<file path="src/rtl/rv32i_types.sv">
// Shared RV32/RV64 M-extension types: funct3 op encoding, iterative unit
// FSM states and width-independent helpers.
package rv32i_types;

  localparam int unsigned M_FUNCT3_W = 3;

  typedef enum logic [2:0] {
    M_MUL    = 3'b000,
    M_MULH   = 3'b001,
    M_MULHSU = 3'b010,
    M_MULHU  = 3'b011,
    M_DIV    = 3'b100,
    M_DIVU   = 3'b101,
    M_REM    = 3'b110,
    M_REMU   = 3'b111
  } m_funct3_t;

  typedef enum logic [1:0] {
    IDLE = 2'd0,
    RUN  = 2'd1,
    FIX  = 2'd2,
    DONE = 2'd3
  } m_state_t;

  // Operand signedness {rs1 signed, rs2 signed}. Low mul is classed as signed
  // because its result does not depend on signedness.
  function automatic logic [1:0] op_signs(input logic [2:0] f);
    logic [1:0] s;
    case (f)
      M_MUL, M_MULH, M_DIV, M_REM: s = 2'b11;
      M_MULHSU:                    s = 2'b10;
      M_MULHU, M_DIVU, M_REMU:     s = 2'b00;
      default:                     s = 2'b00;
    endcase
    return s;
  endfunction

endpackage

</file>
<file path="src/rtl/m_div_core.sv">
// Restoring unsigned divider, DIV_BPC quotient bits per busy cycle.
// start loads magnitudes; done is high during the final step cycle; quot and
// rem hold their final values until the next start.
module m_div_core #(
  parameter int unsigned XLEN    = 32,
  parameter int unsigned DIV_BPC = 1
) (
  input  logic            clk,
  input  logic            rst,
  input  logic            abort,
  input  logic            start,
  input  logic [XLEN-1:0] dividend,
  input  logic [XLEN-1:0] divisor,
  output logic            busy,
  output logic            done,
  output logic [XLEN-1:0] quot,
  output logic [XLEN-1:0] rem
);

  localparam int unsigned CW = $clog2(XLEN) + 1;
  localparam logic [CW-1:0] STEPS   = CW'(XLEN / DIV_BPC);
  localparam logic [CW-1:0] CNT_ONE = CW'(1'b1);

  logic [XLEN-1:0] quot_r, rem_r, divisor_r;
  logic [XLEN-1:0] quot_nxt_s, rem_nxt_s;
  logic [XLEN:0]   shift_s, diff_s;
  logic [CW-1:0]   cnt_r;
  logic            busy_r;

  // DIV_BPC restoring steps: shift in next dividend bit, subtract if it fits
  always_comb begin
    quot_nxt_s = quot_r;
    rem_nxt_s  = rem_r;
    shift_s    = {(XLEN+1){1'b0}};
    diff_s     = {(XLEN+1){1'b0}};
    for (int i = 0; i < int'(DIV_BPC); i++) begin
      shift_s = {rem_nxt_s, quot_nxt_s[XLEN-1]};
      diff_s  = shift_s - {1'b0, divisor_r};
      if (!diff_s[XLEN]) begin
        rem_nxt_s  = diff_s[XLEN-1:0];
        quot_nxt_s = {quot_nxt_s[XLEN-2:0], 1'b1};
      end else begin
        rem_nxt_s  = shift_s[XLEN-1:0];
        quot_nxt_s = {quot_nxt_s[XLEN-2:0], 1'b0};
      end
    end
  end

  // Divider iteration registers and step counter
  always_ff @(posedge clk) begin
    if (rst) begin
      quot_r    <= {XLEN{1'b0}};
      rem_r     <= {XLEN{1'b0}};
      divisor_r <= {XLEN{1'b0}};
      cnt_r     <= {CW{1'b0}};
      busy_r    <= 1'b0;
    end else if (abort) begin
      busy_r <= 1'b0;
    end else if (start) begin
      quot_r    <= dividend;
      rem_r     <= {XLEN{1'b0}};
      divisor_r <= divisor;
      cnt_r     <= STEPS;
      busy_r    <= 1'b1;
    end else if (busy_r) begin
      quot_r <= quot_nxt_s;
      rem_r  <= rem_nxt_s;
      cnt_r  <= cnt_r - CNT_ONE;
      busy_r <= (cnt_r != CNT_ONE);
    end
  end

  assign busy = busy_r;
  assign done = busy_r && (cnt_r == CNT_ONE);
  assign quot = quot_r;
  assign rem  = rem_r;

endmodule

</file>
<file path="src/rtl/m_unit_iter.sv">
// Iterative RV32M/RV64M execute unit (MUL..REMU) with valid/ready request,
// held response and flush. Optional result cache: define M_RESULT_CACHE_EN.
module m_unit_iter
  import rv32i_types::*;
#(
  parameter int unsigned XLEN    = 32,
  parameter int unsigned MUL_BPC = 2,
  parameter int unsigned DIV_BPC = 1
) (
  input  logic                  clk,
  input  logic                  rst,
  input  logic                  flush,
  input  logic                  req_valid,
  output logic                  req_ready,
  input  logic [M_FUNCT3_W-1:0] funct3,
  input  logic [XLEN-1:0]       a,
  input  logic [XLEN-1:0]       b,
  output logic                  resp_valid,
  input  logic                  resp_ready,
  output logic [XLEN-1:0]       resp_data
);

  localparam int unsigned CW = $clog2(XLEN) + 1;
  localparam logic [CW-1:0]   MUL_N   = CW'(XLEN / MUL_BPC);
  localparam logic [CW-1:0]   DIV_N   = CW'(XLEN / DIV_BPC);
  localparam logic [CW-1:0]   CNT_ONE = CW'(1'b1);
  localparam logic [XLEN-1:0] X_ZERO  = {XLEN{1'b0}};
  localparam logic [XLEN-1:0] X_ONES  = {XLEN{1'b1}};
  localparam logic [XLEN-1:0] X_MIN   = {1'b1, {(XLEN-1){1'b0}}};

  // Pick the architectural result of an op from fixed-up datapath values
  function automatic logic [XLEN-1:0] sel_result(input logic [2:0] f,
                                                  input logic [2*XLEN-1:0] p,
                                                  input logic [XLEN-1:0] q,
                                                  input logic [XLEN-1:0] r);
    logic [XLEN-1:0] res;
    case (f)
      M_MUL:                     res = p[XLEN-1:0];
      M_MULH, M_MULHSU, M_MULHU: res = p[2*XLEN-1:XLEN];
      M_DIV, M_DIVU:             res = q;
      M_REM, M_REMU:             res = r;
      default:                   res = X_ZERO;
    endcase
    return res;
  endfunction

  m_state_t          state_r, state_nxt_s;
  logic [2:0]        op_r;
  logic              neg_r, rneg_r;
  logic [CW-1:0]     cnt_r;
  logic [XLEN-1:0]   mcand_r;
  logic [2*XLEN-1:0] prod_r;
  logic [XLEN-1:0]   resp_data_r;
  logic              req_ready_r, resp_valid_r;

  logic              accept_s, fast_s, div_start_s, run_last_s, fix_done_s;
  logic [1:0]        sgn_s;
  logic              a_neg_s, b_neg_s;
  logic [XLEN-1:0]   a_mag_s, b_mag_s;
  logic              div_zero_s, div_ovf_s, special_s;
  logic [XLEN-1:0]   special_res_s, fast_res_s, fix_res_s;
  logic              hit_s;
  logic [XLEN-1:0]   hit_res_s;
  logic [XLEN+MUL_BPC-1:0] mcand_ext_s, digit_ext_s, mul_sum_s;
  logic [2*XLEN-1:0] prod_fix_s;
  logic [XLEN-1:0]   quot_fix_s, rem_fix_s;
  logic              div_busy_s, div_done_s;
  logic [XLEN-1:0]   div_quot_s, div_rem_s;

  // Request decode: signs, magnitudes and the divide corner cases
  assign sgn_s      = op_signs(funct3);
  assign a_neg_s    = sgn_s[1] & a[XLEN-1];
  assign b_neg_s    = sgn_s[0] & b[XLEN-1];
  assign a_mag_s    = a_neg_s ? (X_ZERO - a) : a;
  assign b_mag_s    = b_neg_s ? (X_ZERO - b) : b;
  assign div_zero_s = funct3[2] && (b == X_ZERO);
  assign div_ovf_s  = funct3[2] && sgn_s[0] && (a == X_MIN) && (b == X_ONES);
  assign special_s  = div_zero_s || div_ovf_s;

  // Fixed results for divide-by-zero and signed overflow
  always_comb begin
    special_res_s = X_ZERO;
    if (div_zero_s) begin
      if (funct3[1]) special_res_s = a;
      else           special_res_s = X_ONES;
    end else if (div_ovf_s) begin
      if (funct3[1]) special_res_s = X_ZERO;
      else           special_res_s = X_MIN;
    end else begin
      special_res_s = X_ZERO;
    end
  end

  assign fast_res_s = special_s ? special_res_s : hit_res_s;

  // Shift-add multiplier step: multiplier sits in the low half of prod_r
  assign mcand_ext_s = {{MUL_BPC{1'b0}}, mcand_r};
  assign digit_ext_s = {{XLEN{1'b0}}, prod_r[MUL_BPC-1:0]};
  assign mul_sum_s   = {{MUL_BPC{1'b0}}, prod_r[2*XLEN-1:XLEN]} + (mcand_ext_s * digit_ext_s);

  // Sign fix-up applied in FIX
  assign prod_fix_s = neg_r  ? ({(2*XLEN){1'b0}} - prod_r) : prod_r;
  assign quot_fix_s = neg_r  ? (X_ZERO - div_quot_s) : div_quot_s;
  assign rem_fix_s  = rneg_r ? (X_ZERO - div_rem_s)  : div_rem_s;
  assign fix_res_s  = sel_result(op_r, prod_fix_s, quot_fix_s, rem_fix_s);
  assign fix_done_s = (state_r == FIX) && !flush;

  // Leave RUN on the last step; an idle divider also ends the op so it cannot hang
  assign run_last_s = op_r[2] ? (div_done_s || !div_busy_s) : (cnt_r == CNT_ONE);

  m_div_core #(.XLEN(XLEN), .DIV_BPC(DIV_BPC)) u_div (
    .clk      (clk),
    .rst      (rst),
    .abort    (flush),
    .start    (div_start_s),
    .dividend (a_mag_s),
    .divisor  (b_mag_s),
    .busy     (div_busy_s),
    .done     (div_done_s),
    .quot     (div_quot_s),
    .rem      (div_rem_s)
  );

  // FSM state register
  always_ff @(posedge clk) begin
    if (rst) state_r <= IDLE;
    else     state_r <= state_nxt_s;
  end

  // Next state, accept and fast-path decode; flush overrides everything
  always_comb begin
    state_nxt_s = state_r;
    accept_s    = 1'b0;
    fast_s      = 1'b0;
    div_start_s = 1'b0;
    if (flush) begin
      state_nxt_s = IDLE;
    end else begin
      case (state_r)
        IDLE: begin
          if (req_valid && req_ready_r) begin
            accept_s = 1'b1;
            if (special_s || hit_s) begin
              fast_s      = 1'b1;
              state_nxt_s = DONE;
            end else begin
              div_start_s = funct3[2];
              state_nxt_s = RUN;
            end
          end else begin
            state_nxt_s = IDLE;
          end
        end
        RUN: begin
          if (run_last_s) state_nxt_s = FIX;
          else            state_nxt_s = RUN;
        end
        FIX:  state_nxt_s = DONE;
        DONE: begin
          if (resp_ready) state_nxt_s = IDLE;
          else            state_nxt_s = DONE;
        end
        default: state_nxt_s = IDLE;
      endcase
    end
  end

  // Operand capture on accept and multiplier iteration during RUN
  always_ff @(posedge clk) begin
    if (rst) begin
      op_r    <= 3'b000;
      neg_r   <= 1'b0;
      rneg_r  <= 1'b0;
      cnt_r   <= {CW{1'b0}};
      mcand_r <= X_ZERO;
      prod_r  <= {(2*XLEN){1'b0}};
    end else if (accept_s) begin
      op_r    <= funct3;
      neg_r   <= a_neg_s ^ b_neg_s;
      rneg_r  <= a_neg_s;
      cnt_r   <= funct3[2] ? DIV_N : MUL_N;
      mcand_r <= a_mag_s;
      prod_r  <= {X_ZERO, b_mag_s};
    end else if (state_r == RUN) begin
      cnt_r <= cnt_r - CNT_ONE;
      if (!op_r[2]) prod_r <= {mul_sum_s, prod_r[XLEN-1:MUL_BPC]};
    end
  end

  // Registered handshake outputs and held response data
  always_ff @(posedge clk) begin
    if (rst) begin
      req_ready_r  <= 1'b1;
      resp_valid_r <= 1'b0;
      resp_data_r  <= X_ZERO;
    end else begin
      req_ready_r  <= (state_nxt_s == IDLE);
      resp_valid_r <= (state_nxt_s == DONE);
      if (fast_s)          resp_data_r <= fast_res_s;
      else if (fix_done_s) resp_data_r <= fix_res_s;
    end
  end

`ifdef M_RESULT_CACHE_EN
  logic              c_valid_r, c_div_r;
  logic [1:0]        c_sgn_r;
  logic [XLEN-1:0]   c_a_r, c_b_r, c_quot_r, c_rem_r, a_r, b_r;
  logic [2*XLEN-1:0] c_prod_r;

  // Raw operand copy used as the cache tag when the op completes
  always_ff @(posedge clk) begin
    if (rst) begin
      a_r <= X_ZERO;
      b_r <= X_ZERO;
    end else if (accept_s) begin
      a_r <= a;
      b_r <= b;
    end
  end

  // Single-entry result cache, refilled by every normal completion
  always_ff @(posedge clk) begin
    if (rst) begin
      c_valid_r <= 1'b0;
      c_div_r   <= 1'b0;
      c_sgn_r   <= 2'b00;
      c_a_r     <= X_ZERO;
      c_b_r     <= X_ZERO;
      c_prod_r  <= {(2*XLEN){1'b0}};
      c_quot_r  <= X_ZERO;
      c_rem_r   <= X_ZERO;
    end else if (fix_done_s) begin
      c_valid_r <= 1'b1;
      c_div_r   <= op_r[2];
      c_sgn_r   <= op_signs(op_r);
      c_a_r     <= a_r;
      c_b_r     <= b_r;
      c_prod_r  <= prod_fix_s;
      c_quot_r  <= quot_fix_s;
      c_rem_r   <= rem_fix_s;
    end
  end

  assign hit_s = c_valid_r && (a == c_a_r) && (b == c_b_r) &&
                 (funct3[2] == c_div_r) && (sgn_s == c_sgn_r);
  assign hit_res_s = sel_result(funct3, c_prod_r, c_quot_r, c_rem_r);
`else
  assign hit_s     = 1'b0;
  assign hit_res_s = X_ZERO;
`endif

  assign req_ready  = req_ready_r;
  assign resp_valid = resp_valid_r;
  assign resp_data  = resp_data_r;

endmodule
</file>
<file path="config.mk">
export PLATFORM = ihp-sg13g2
export DESIGN_NAME = m_unit_iter
export DESIGN_NICKNAME = d
export VERILOG_FILES = /design/src/rtl/rv32i_types.sv /design/src/rtl/m_div_core.sv /design/src/rtl/m_unit_iter.sv
export SDC_FILE = /design/constraint.sdc
export NUM_CORES = 1
export LEC_CHECK = 0
export ABC_AREA = 0
export BUFFER_PORTS_ARGS = -buffer_cell sg13g2_buf_2
export CAP_MARGIN = 20
export CORE_UTILIZATION = 30
export CTS_CLUSTER_SIZE = 4
export DETAILED_ROUTE_END_ITERATION = 10
export PLACE_DENSITY = 0.5
export SYNTH_ARGS = -nofsm -noshare
export SYNTH_HDL_FRONTEND = slang
export SYNTH_SLANG_ARGS = --single-unit
export TNS_END_PERCENT = 100
</file>
<file path="constraint.sdc">
create_clock -name clk -period 3.6 [get_ports clk]
set_clock_uncertainty 0.2 [all_clocks]
set_input_delay 1.08 -clock clk [delete_from_list [all_inputs] [get_ports clk]]
set_output_delay 1.08 -clock clk [all_outputs]
set_load 0.01 [all_outputs]
</file>
=== Word level (Yosys, flattened, before mapping) ===
Memories as Yosys holds them, arrays and structs flattened.
Index checks and enable logic that the tools add are counted.

* Output and inout bits: 34
* Register bits: 246
* Memories: 1
* Memory bits (read-only): 16

* Reduce and logical (&&, ||, !) cells: 27
* Muxes and demuxes: 47
* Multipliers: 1
* $add $sub $neg: 9
* Bitwise logic cells: 5
* Eq/ne operators: 17

{| class="wikitable"
|+ Memory list
! name !! words !! bits a word !! rd ports !! clocked after Yosys merged registers in !! write ports !! RTL line !! text
|-
| (name not given) || 8 || 2 || 1 || 0 || 0 || rv32i_types.sv:29 || <nowiki>case (f)</nowiki>
|}

{| class="wikitable"
|+ Operator list
! cell !! count
|-
| $mux W32 || 19
|-
| $pmux W32 S4 || 1
|-
| $sub A1 B32 Y32 const A || 4
|-
| $eq A32 B32 Y1 const B || 2
|-
| $mux W64 || 1
|-
| $sub A1 B64 Y64 const A || 1
|-
| $add A32 B34 Y34 || 1
|-
| $mul A32 B2 Y34 || 1
|-
| $sub A33 B32 Y33 || 1
|-
| $logic_not A32 Y1 || 1
|-
| $mux W6 || 5
|-
| $mux W1 || 15
|-
| $eq A3 B3 Y1 const B || 4
|-
| $eq A6 B1 Y1 const B || 2
|-
| $sub A6 B1 Y6 const B || 2
|-
| $mux W2 || 5
|-
| $pmux W2 S4 || 1
|-
| $reduce_and A2 Y1 || 4
|-
| $reduce_or A2 Y1 || 4
|-
| $logic_and A1 B1 Y1 || 7
|-
| $eq A2 B2 Y1 const B || 3
|-
| $eq A3 B2 Y1 const B || 2
|-
| $ne A6 B1 Y1 const B || 1
|-
| $reduce_bool A2 Y1 || 3
|-
| 11 further kinds || 16
|}

=== Depth between registers and ports, before layout ===
Gate-level depths: netlist of the first run.
An unclocked memory read counts as a cell.

* Word-level depth: 11
* Gate-level depth with buffers: 22
* Gate-level depth less buffers: 14

=== By module ===
From an unflattened synthesis of the first run, not the netlist that was laid out.

* Cells, all modules: 3,097
* Area total of the unflattened synthesis: 39,595.6 um^2

{| class="wikitable"
|+ By module, submodules not included
! module !! times used !! area an instance (um^2) !! seq. area each (um^2) !! cells an instance
|-
| m_unit_iter || 1 || 27,577.1 || 7,005.4 || 2,259
|-
| m_div_core || 1 || 12,018.4 || 5,045.8 || 838
|}

=== Least setup slack after synthesis of the first run ===
OpenSTA, ideal clock, no wires.

* Path type: input port to flip-flop
* From: in b[0]
* To: reg u_div.rem_r[31], in the netlist u_div.rem[31]
* Library setup time: 123 ps
* Stages on the path: 19
* Required time: 3,277 ps
* Buffers on the path: 5
* Setup slack: -22 ps
* Arrival: 3,300 ps
* Cells stage by stage: buf_8 > nor4_2 > nand4_1 > nor4_2 > nand4_1 > buf_4 > or4_1 > nor4_2 > nand2b_2 > or4_1 > buf_4 > o21ai_1 > nor2_2 > buf_4 > nor3_2 > buf_8 > a21oi_2 > o21ai_1 > nor2b_2

* Word-level cells in the longest chain between the ends: 9

{| class="wikitable"
|+ RTL lines
! what !! RTL line !! text
|-
| start: declaration || m_unit_iter.sv:17 || <nowiki>input logic [XLEN-1:0] b,</nowiki>
|-
| $eq A32 B32 Y1 / $logic_not A32 Y1 (equally long branches) || m_unit_iter.sv:77, m_unit_iter.sv:76 ||
|-
| $logic_and A1 B1 Y1 (on tied branches) || m_unit_iter.sv:77, m_unit_iter.sv:76 ||
|-
| $logic_or A1 B1 Y1 * || m_unit_iter.sv:78 || <nowiki>assign special_s = div_zero_s || div_ovf_s;</nowiki>
|-
| $mux W1 * || m_unit_iter.sv:143 || <nowiki>if (special_s || hit_s) begin</nowiki>
|-
| $mux W1 * || m_unit_iter.sv:141 || <nowiki>if (req_valid && req_ready_r) begin</nowiki>
|-
| $mux W1 * || m_unit_iter.sv:139 || <nowiki>case (state_r)</nowiki>
|-
| $mux W1 * || m_unit_iter.sv:136 || <nowiki>if (flush) begin</nowiki>
|-
| $reduce_bool A2 Y1 (no source line) || -- ||
|-
| $reduce_and A2 Y1 (no source line) || -- ||
|-
| end signal: assignment || m_div_core.sv:53 || <nowiki>rem_r <= {XLEN{1'b0}};</nowiki>
|-
| end signal: assignment || m_div_core.sv:61 || <nowiki>rem_r <= {XLEN{1'b0}};</nowiki>
|-
| end signal: assignment || m_div_core.sv:67 || <nowiki>rem_r <= rem_nxt_s;</nowiki>
|-
| end: declaration || m_div_core.sv:24 || <nowiki>logic [XLEN-1:0] quot_r, rem_r, divisor_r;</nowiki>
|}

Mark *: on every way between the ends. The rest lies on a longest branch, timed or not.
A chain may end at the register's enable or synchronous reset.

=== Worst setup path in the final report of the first run ===
* From: in b[2]
* To: reg u_div.divisor_r[10]

* Word-level cells in the longest chain between the ends: 8

{| class="wikitable"
|+ RTL lines
! what !! RTL line !! text
|-
| $eq A32 B32 Y1 / $logic_not A32 Y1 (equally long branches) || m_unit_iter.sv:77, m_unit_iter.sv:76 ||
|-
| $logic_and A1 B1 Y1 (on tied branches) || m_unit_iter.sv:77, m_unit_iter.sv:76 ||
|-
| $logic_or A1 B1 Y1 || m_unit_iter.sv:78 ||
|-
| $mux W1 || m_unit_iter.sv:143 ||
|-
| $mux W1 || m_unit_iter.sv:141 ||
|-
| $mux W1 || m_unit_iter.sv:139 ||
|-
| $mux W1 || m_unit_iter.sv:136 ||
|-
| $reduce_and A2 Y1 (no source line) || -- ||
|-
| end signal: assignment || m_div_core.sv:54 || <nowiki>divisor_r <= {XLEN{1'b0}};</nowiki>
|-
| end signal: assignment || m_div_core.sv:62 || <nowiki>divisor_r <= divisor;</nowiki>
|-
| end: declaration || m_div_core.sv:24 ||
|}

Parallel ways exist; a longest one is shown, timed or not.

==> results of run 1 <==
==> synthesized netlist by cell type, types with 37 or more instances <==
library cell / instances / area (µm²)
a21oi_1: 176 / 1600
a221oi_1: 97 / 1410
a22oi_1: 47 / 510
and2_1: 53 / 481
buf_1: 380 / 2760
buf_2: 37 / 336
dfrbpq_1: 246 / 12100
inv_1: 105 / 572
nand2_1: 367 / 2660
nand2b_1: 73 / 662
nand3_1: 60 / 544
nor2_1: 368 / 2670
nor2b_1: 47 / 426
nor3_1: 83 / 753
o21ai_1: 383 / 3470
or2_1: 50 / 454
xnor2_1: 247 / 3590
xor2_1: 113 / 1640
==> worst min-delay path, stage by stage, from the launching register on <==
cell and delay (ns):
dfrbpq_1 0.18, nand2_1 0.04, o21ai_1 0.04
==> worst max-delay path by stage <==
| stage | start | to |
|---|---|---|
| 2_1_floorplan | b[0] | u_div.rem[31] |
| 3_3_place_gp | b[2] | u_div.quot[19] |
| 3_5_place_dp | b[2] | u_div.rem[16] |
| 4_1_cts | b[2] | u_div.rem[9] |
| 5_1_grt | b[2] | u_div.rem[16] |
| 6_report | b[2] | u_div.divisor_r[10] |
==> cell usage in the layout (no fill, tap or decap), types with 34 or more instances in the layout <==
master,Yosys,routed
buf_1,380,263
nand2b_1,73,73
a22oi_1,47,47
xor2_1,113,113
nand2_1,367,367
nor2_1,368,367
xnor2_1,247,247
tiehi,1,246
dfrbpq_1,246,246
nor2b_1,47,47
o21ai_1,383,383
or2_1,50,50
buf_16,0,81
a21oi_1,176,176
buf_8,15,42
nand3_1,60,60
inv_1,105,105
and2_1,53,53
nor3_1,83,83
a221oi_1,97,97
nand4_1,34,34
buf_2,37,134
mux2_1,34,34
==> where the power goes <==
group / internal (mW) / switching [mW]
clock network: 3.26 / 1.23
registers: 3.83 / 0.0878
logic: 0.478 / 0.750
==> area by class of cell <==
type | count | area [µm²]
Fill cell | 8893 | 86300
Multi-Input combinational cell | 2369 | 23700
Sequential cell | 246 | 12100
Timing Repair Buffer | 452 | 4300
Clock buffer | 81 | 3670
Tie cell | 246 | 1790
Inverter | 106 | 579
Clock inverter | 1 | 7.26
==> cells by family after synthesis <==
group,synth area share (%)
multiplexers,1.54
other,0.0181
flip-flops,30.1
XOR/XNOR,13.0
buffers and inverters,10.8
AO/OA/AOI/OAI,18.4
AND/OR/NAND/NOR,26.0
==> through the flow <==
step / setup TNS [ns] / worst slack, ns / hold WS [ns] / total power [mW] / utilization [%]
2_1_floorplan: 0 / 0.00990 / 0.0714 / 4.82 / -
3_5_place_dp: -21.00 / -0.248 / 0.0891 / 5.16 / 31.9
6_report: 0 / 0.0597 / 0.0921 / 9.64 / 34.8
4_1_cts: 0 / 0.130 / 0.0951 / 9.67 / 34.6
5_1_grt: -0.469 / -0.0486 / 0.129 / 9.97 / 34.8
3_3_place_gp: -16.51 / -0.210 / 0.0894 / 5.16 / 31.9
==> routing by layer <==
| layer | share of wire, % | global-route usage, % |
|---|---|---|
| Metal2 | 49 | 19.6 |
| Metal3 | 48 | 15.2 |
| Metal4 | 3.4 | 0.243 |
| Metal5 | 0.053 | 0 |
==> registers in the layout, indices dropped and copies added, names as in the netlist, 2 cells and up <==
signal,cells
prod_r,64
u_div.quot,32
resp_data,32
cnt_r,6
u_div.cnt_r,6
u_div.divisor_r,32
op_r,3
mcand_r,32
u_div.rem,32
state_r,2
==> what timing repair did <==
action                                  in CTS  in global routing
endpoints found under the hold margin        0                  0
resized for setup                            0                  3
endpoints found under the setup margin       0                 66
hold buffers                                 0                  0
setup buffers                                0                 25
==> flow_summary.yaml, run 1 <==
timing:
  fin_crit_ns: 3.54
  tightest_slew_ns: 0.506
  period_share_pct: 98.3
  finalHoldViolations: 0
  slew_headroom_pct: 79.8
  clock.fmax_mhz: 282
  slew_violations: 0
  drv_fanout: 1
  rsz0062_at_grt: "yes"
  setup_viol: 0
critical_path:
  arrival_ns: 3.54
  crit_fanout: 2
  criticalPathCategory: "in -> reg"
  reg2regPathDepth: 14
  end_kind: "register"
  required_ns: 3.60
  start_kind: "primary input"
  reg2reg_from: "prod_r[2]"
  crit_cells: 29
  r2r_end: "resp_data[26]"
  critical_path.most_common_cell: "buf_1"
  rrSetupSlack_ns: 0.25
  cp_num_buf_inv: 21
  path_delay_family: "buffers and inverters"
  critPathMaxStageDelay_ns: 0.24
  cpMaxStageDelayCell: "xor2_1"
route:
  wl_mm: 108
  route.detailed.drc: 0
  first_pass_iters: 5
  wirelength_metal2_mm: 52.9
  drt.antenna.violating_nets: 0
  routedWlPerCell_um: 30.9
  viasPerCell: 6.07
  vias: 21200
  dr_wl_metal3_mm: 51.5
  metal4_length_mm: 3.72
  drt_iter0_drc: 1152
power:
  p_per_area_nw_per_um2: 209
  leakagePower_nw: 5590
  irDropWorstVdd_v: 0.00811
job:
  max_cap_viol_count: 0
layout:
  drive_above_1_share_pct: 8.25
  stdcell_area_um2: 46100
  syn_to_final_growth_pct: 15.0
  diodes: 0
  final_cells: 3501
  fin_nets: 3572
place:
  gp_congestion: 0.498
  place_inst: 3394
  dpl-instance-area_um2: 42200
  numPortBuffers: 105
  post-dp-hpwl_mm: 89.0
cts:
  cts_tree: "done"
  clkTransAtPathRegs_ns: 0.02
  insertion_delay_ns: 0.33
  root_buffer: "buf_16"
  clock-sinks: 246
  cts_max_path_buffers: 3
  h-tree-depth: 4
  cts_buffers: 79
hold_path:
  whs_endpoint: "mcand_r[16]"
  hold_class: "reg -> reg"
  min_path_cells: 2
  min_from: "mcand_r[16]"
synthesis:
  syn-mean-instance-area_um2: 12.6
  yosys.cell_types.count: 38
  ys_ff_latch: 246
  synth_ff_type: "dfrbpq_1"
  yosysWarnings: 1
  ys_seq_area_share_pct: 30.1
  syn_area_um2: 40100
  syn_inst: 3176
outcome:
  violations: "fanout limit"
  status: "complete, but fails checks"
floorplan:
  die_w_um: 400
  rows: 96
  coreArea_um2: 132000
  nWellTaps: 0
  dieHeight_um: 400
  fp.dieArea_um2: 160000
  ios: 106
  initial_core_util_pct: 30.3
global_routing:
  grt_pass1_vias: 21200
  grt_pass1_wl_mm: 158
  track_usage_pct: 8.68
  grt_max_degree: 17
  grt-ovfl-total: 0
  antenna_found_initial: 0
(Power assumes the default switching activity.)
==> inputs of run 2 (changes only) <==
- CORE_MARGIN: not set -> 24
==> run 2 against run 1 <==
Net effect:
- the flow still finishes with violations (fanout limit)
- utilization fell by 0.18 points
- die area rose by 6.6%
- critical path depth down 11
- global-route usage fell by 0.44 points
- clock power barely moved
- worst setup slack better by 0.045 ns
- non-clock buffer count shrank 19
- critical endpoint is now u_div.rem[1]
==> flow_summary.yaml, run 2 (synthesis gave the netlist of run 1 again) <==
outcome:
  status: "complete, but fails checks"
  violations: "fanout limit"
power:
  finalPower_mw: 9.68
  leakagePower_nw: 5600
  p_per_area_nw_per_um2: 211
  irDropWorstVdd_v: 0.00406
route:
  dr_wl_metal3_mm: 51.0
  vias: 21200
  drt_iter0_drc: 1090
  metal4_length_mm: 3.77
  route.detailed.drc: 0
  wl_mm: 110
  routedWlPerCell_um: 31.5
  viasPerCell: 6.09
  first_pass_iters: 5
  drt.antenna.violating_nets: 0
  wirelength_metal2_mm: 54.8
timing:
  tightest_slew_ns: 0.580
  finalHoldViolations: 0
  fin_crit_ns: 3.50
  setup_viol: 0
  drv_fanout: 1
  finalSetupTns_ns: 0
  period_share_pct: 97.1
  slew_headroom_pct: 76.9
  slew_violations: 0
  clock.fmax_mhz: 286
cts:
  clock-sinks: 246
  cts_tree: "done"
  h-tree-depth: 4
  clkTransAtPathRegs_ns: 0.02
  root_buffer: "buf_16"
  cts_buffers: 79
  cts_max_path_buffers: 3
  cts_hold_buffers: 0
  insertion_delay_ns: 0.33
critical_path:
  required_ns: 3.59
  cpMaxStageDelayCell: "or4_1"
  criticalPathCategory: "in -> reg"
  critical_path.most_common_cell: "nor4_2"
  crit_fanout: 6
  crit_chain: "buf_2 > nor4_2 > nand4_1 > nor4_2 > nand4_1 > buf_2 > or4_1 > nor4_2 > nand2b_2 > or4_1 > o21ai_1 > nor2_2 > nor3_2 > buf_8 > nand2b_1 > buf_8 > buf_1 > o21ai_1"
  arrival_ns: 3.49
  start_kind: "primary input"
  critPathMaxStageDelay_ns: 0.27
  end_kind: "register"
global_routing:
  track_usage_pct: 8.24
  antenna_found_initial: 0
  grt_pass1_vias: 21400
  grt_pass1_wl_mm: 160
  grt_max_degree: 17
  grt-ovfl-total: 0
hold_path:
  hold_class: "reg -> reg"
place:
  numPortBuffers: 105
  dpl-instance-area_um2: 42100
  post-dp-hpwl_mm: 90.5
  gp_congestion: 0.530
floorplan:
  initial_core_util_pct: 30.2
  fp.dieArea_um2: 171000
  nWellTaps: 0
  dieHeight_um: 413
  ios: 106
  rows: 96
  coreArea_um2: 133000
  die_w_um: 413
layout:
  fin_nets: 3553
  final_common_cell: "o21ai_1"
  top_register: "prod_r"
  largest_reg_flops: 64
  drive_above_1_share_pct: 8.33
  final_cell_mix: "o21ai_1, nor2_1, nand2_1"
  diodes: 0
  fin_util_pct: 34.6
  stdcell_area_um2: 45900
  syn_to_final_growth_pct: 14.5
job:
  max_cap_viol_count: 0
[run 2: cell types whose count changed in the layout (fill, tap and decap cells not counted)]
cell      delta
buf_16       +2
buf_4        -3
buf_1       -18
nor4_1       -1
nor4_2       +1
nand2b_1     -1
buf_2        +8
buf_8        -8
nand2b_2     +1
[run 2: per-layer routing]
layer | vias up | track usage [%] | part of all wire (%)
Metal4 | 9 | 0.320 | 3.4
Metal3 | 416 | 14.1 | 47
Metal5 | - | 0 | 0.067
Metal1 | 11100 | - | -
Metal2 | 9719 | 19.0 | 50
[run 2: final timing paths]
check | slack, ns | depth (start not counted) | startpoint | to
max | 0.10 | 18 | b[2] | u_div.rem[1]
min | 0.09 | 2 | mcand_r[16] | mcand_r[16]
max reg2reg | 0.28 | 17 | prod_r[1] | prod_r[52]
min reg2reg | 0.09 | 2 | mcand_r[16] | mcand_r[16]
[run 2: worst max-delay path: cells and delay by family]
kind,cells,cell delay (ns)
AOI/OAI and AO/OA,2,0.20
buffers and inverters,5,0.57
and+or+nand+nor,11,1.64
[run 2: power by group]
part / switching, mW / internal, mW
Combinational: 0.761 / 0.476
Clock: 1.26 / 3.26
Sequential: 0.0869 / 3.83
[run 2: final cells by class]
class / count / area [µm²]
Clock buffer: 81 / 3670
Multi-Input combinational cell: 2369 / 23700
Fill cell: 8913 / 86700
Timing Repair Buffer: 433 / 4100
Inverter: 106 / 579
Tie cell: 246 / 1790
Clock inverter: 1 / 7.26
Sequential cell: 246 / 12100
[run 2: what timing repair did]
item	CTS	global route
gates resized for setup	0	6
endpoints found under the hold margin	0	0
setup buffers	0	9
endpoints found under the setup margin	0	97
[run 2: stage by stage]
step                      instances  hold slack, ns  worst slack (ns)
after floorplan                3421          0.0714           0.00990
after global placement         3391          0.0847            -0.239
after detailed placement       3391          0.0898            -0.302
after CTS                      3473          0.0953            0.0668
after global routing           3482           0.123          -0.00425
final                          3482          0.0940             0.104
==> inputs of run 3 (changes only) <==
- RECOVER_POWER: not set -> 25
==> run 3 against run 2 <==
Net effect:
- worst setup slack better by 0.0049 ns
- sequential share of layout area is 0.052 points higher
- the run still ends with fanout limit unresolved
- largest power group unchanged
- final cell count stayed put
- total power hardly changed
- die area stayed put
- flip-flop and latch count stayed put
- sequential power hardly changed
- design area is 0.20% lower
- maximum frequency is 0.14% higher
- non-clock buffer count stayed put
- clock power hardly changed
==> flow_summary.yaml, run 3 (synthesis gave the netlist of run 1 again) <==
power:
  clkPwrFrac_pct: 46.7
  p_sw_mw: 2.11
  irDropWorstVdd_v: 0.00406
  leakagePower_nw: 5600
  p_per_area_nw_per_um2: 211
  combPwrFrac_pct: 12.8
  swShare_pct: 21.8
  p_int_mw: 7.56
  p_seq_share_pct: 40.5
  finalPower_mw: 9.68
cts:
  cts_hold_buffers: 0
  cts_max_path_buffers: 3
  insertion_delay_ns: 0.33
  h-tree-depth: 4
  clock-sinks: 246
  cts_tree: "done"
  root_buffer: "buf_16"
  clkTransAtPathRegs_ns: 0.02
  cts_buffers: 79
timing:
  tightest_slew_ns: 0.560
  period_share_pct: 97.0
  setup_slack_ns: 0.109
  drv_fanout: 1
  slew_violations: 0
  fin_crit_ns: 3.49
  clock.fmax_mhz: 286
  slew_headroom_pct: 77.7
  setup_viol: 0
  finalHoldViolations: 0
  whs_ns: 0.0939
hold_path:
  min_path_cells: 2
  min_from: "mcand_r[16]"
  whs_endpoint: "mcand_r[16]"
  hold_class: "reg -> reg"
critical_path:
  end_kind: "register"
  crit_fanout: 6
  r2r_end: "prod_r[52]"
  required_ns: 3.59
  rrSetupSlack_ns: 0.28
  reg2regPathDepth: 17
  start_kind: "primary input"
  reg2reg_from: "prod_r[1]"
  criticalPathCategory: "in -> reg"
  arrival_ns: 3.48
layout:
  final-seq-area_um2: 12100
  fillers: 8924
  top_register: "prod_r"
  syn_to_final_growth_pct: 14.3
  multi_input_area_um2: 23700
  final_cell_mix: "o21ai_1, nor2_1, nand2_1"
  fin_nets: 3553
  drive_above_1_share_pct: 7.21
  largest_reg_flops: 64
  final_common_cell: "o21ai_1"
  diodes: 0
  stdcell_area_um2: 45800
route:
  route.detailed.drc: 0
  highest_layer: "Metal5"
  drt_iter0_drc: 1124
  metal4_length_mm: 3.80
  routedWlPerCell_um: 31.5
  dr_wl_metal3_mm: 51.2
  vias: 21300
  viasPerCell: 6.12
  wirelength_metal2_mm: 54.6
  drt.antenna.violating_nets: 0
  wl_mm: 110
  first_pass_iters: 5
global_routing:
  grt_max_degree: 17
  track_usage_pct: 8.24
  grt-ovfl-total: 0
  grt_pass1_vias: 21400
  antenna_found_initial: 0
  grt_pass1_wl_mm: 160
floorplan:
  coreArea_um2: 133000
  dieHeight_um: 413
  fp.dieArea_um2: 171000
  ios: 106
  nWellTaps: 0
  initial_core_util_pct: 30.2
  die_w_um: 413
  rows: 96
place:
  post-place-ws_ns: -0.302
  dpl-instance-area_um2: 42100
  numPortBuffers: 105
  post-dp-hpwl_mm: 90.5
  gp_congestion: 0.530
outcome:
  status: "complete, but fails checks"
  violations: "fanout limit"
job:
  max_cap_viol_count: 0
## run 3: worst max-delay path by stage
stage                     start       endpoint  slack, ns  depth (start not counted)
final                      b[2]   u_div.rem[1]       0.11                         18
after global routing       b[2]  u_div.rem[13]     -0.004                         18
after CTS                  a[0]   u_div.rem[8]       0.07                         17
after detailed placement   a[0]  u_div.rem[13]      -0.30                         17
after global placement     a[0]  u_div.rem[31]      -0.24                         16
after floorplan            b[0]  u_div.rem[31]       0.01                         19
## run 3: routing by layer
metal	global-route usage [%]	vias to the layer above
Metal2	19.0	9766
Metal3	14.1	447
Metal4	0.320	8
Metal1	-	11100
Metal5	0	-
## run 3: area by class of cell
| type | count | share of cell area [%] |
|---|---|---|
| clock buffer | 81 | 8.02 |
| sequential | 246 | 26.3 |
| multi-input combinational | 2369 | 51.7 |
| clock inverter | 1 | 0.0158 |
| tie | 246 | 3.90 |
| timing repair buffer | 433 | 8.79 |
| inverter | 106 | 1.26 |
## run 3: repair_timing
action,in CTS,in global routing
setup buffers,0,9
resized for setup,0,6
setup endpoints to repair,0,97
## run 3: through the flow
stage               std cells  utilization, %  setup TNS (ns)
detailed placement       3391            31.7          -27.07
global route             3482            34.5        -0.00701
global placement         3391            31.7          -19.85
floorplan                3421               -               0
CTS                      3473            34.5               0
finish                   3482            34.5               0
## run 3: power groups by stage
stage	combinational [mW]	clock (mW)	sequential, mW
after floorplan	0.954	0	3.87
after detailed placement	1.22	0	3.94
final	1.23	4.52	3.92
after CTS	1.23	4.56	3.92
after global routing	1.37	4.69	3.93
after global placement	1.23	0	3.94
## run 3: critical path: stages
cell	delay (ns)
buf_2	0.12
nor4_2	0.13
nand4_1	0.18
nor4_2	0.15
nand4_1	0.13
buf_2	0.12
or4_1	0.23
nor4_2	0.17
nand2b_2	0.08
or4_1	0.27
o21ai_1	0.09
nor2_2	0.08
nor3_2	0.12
buf_8	0.11
nand2b_1	0.10
buf_8	0.12
buf_1	0.10
o21ai_1	0.11
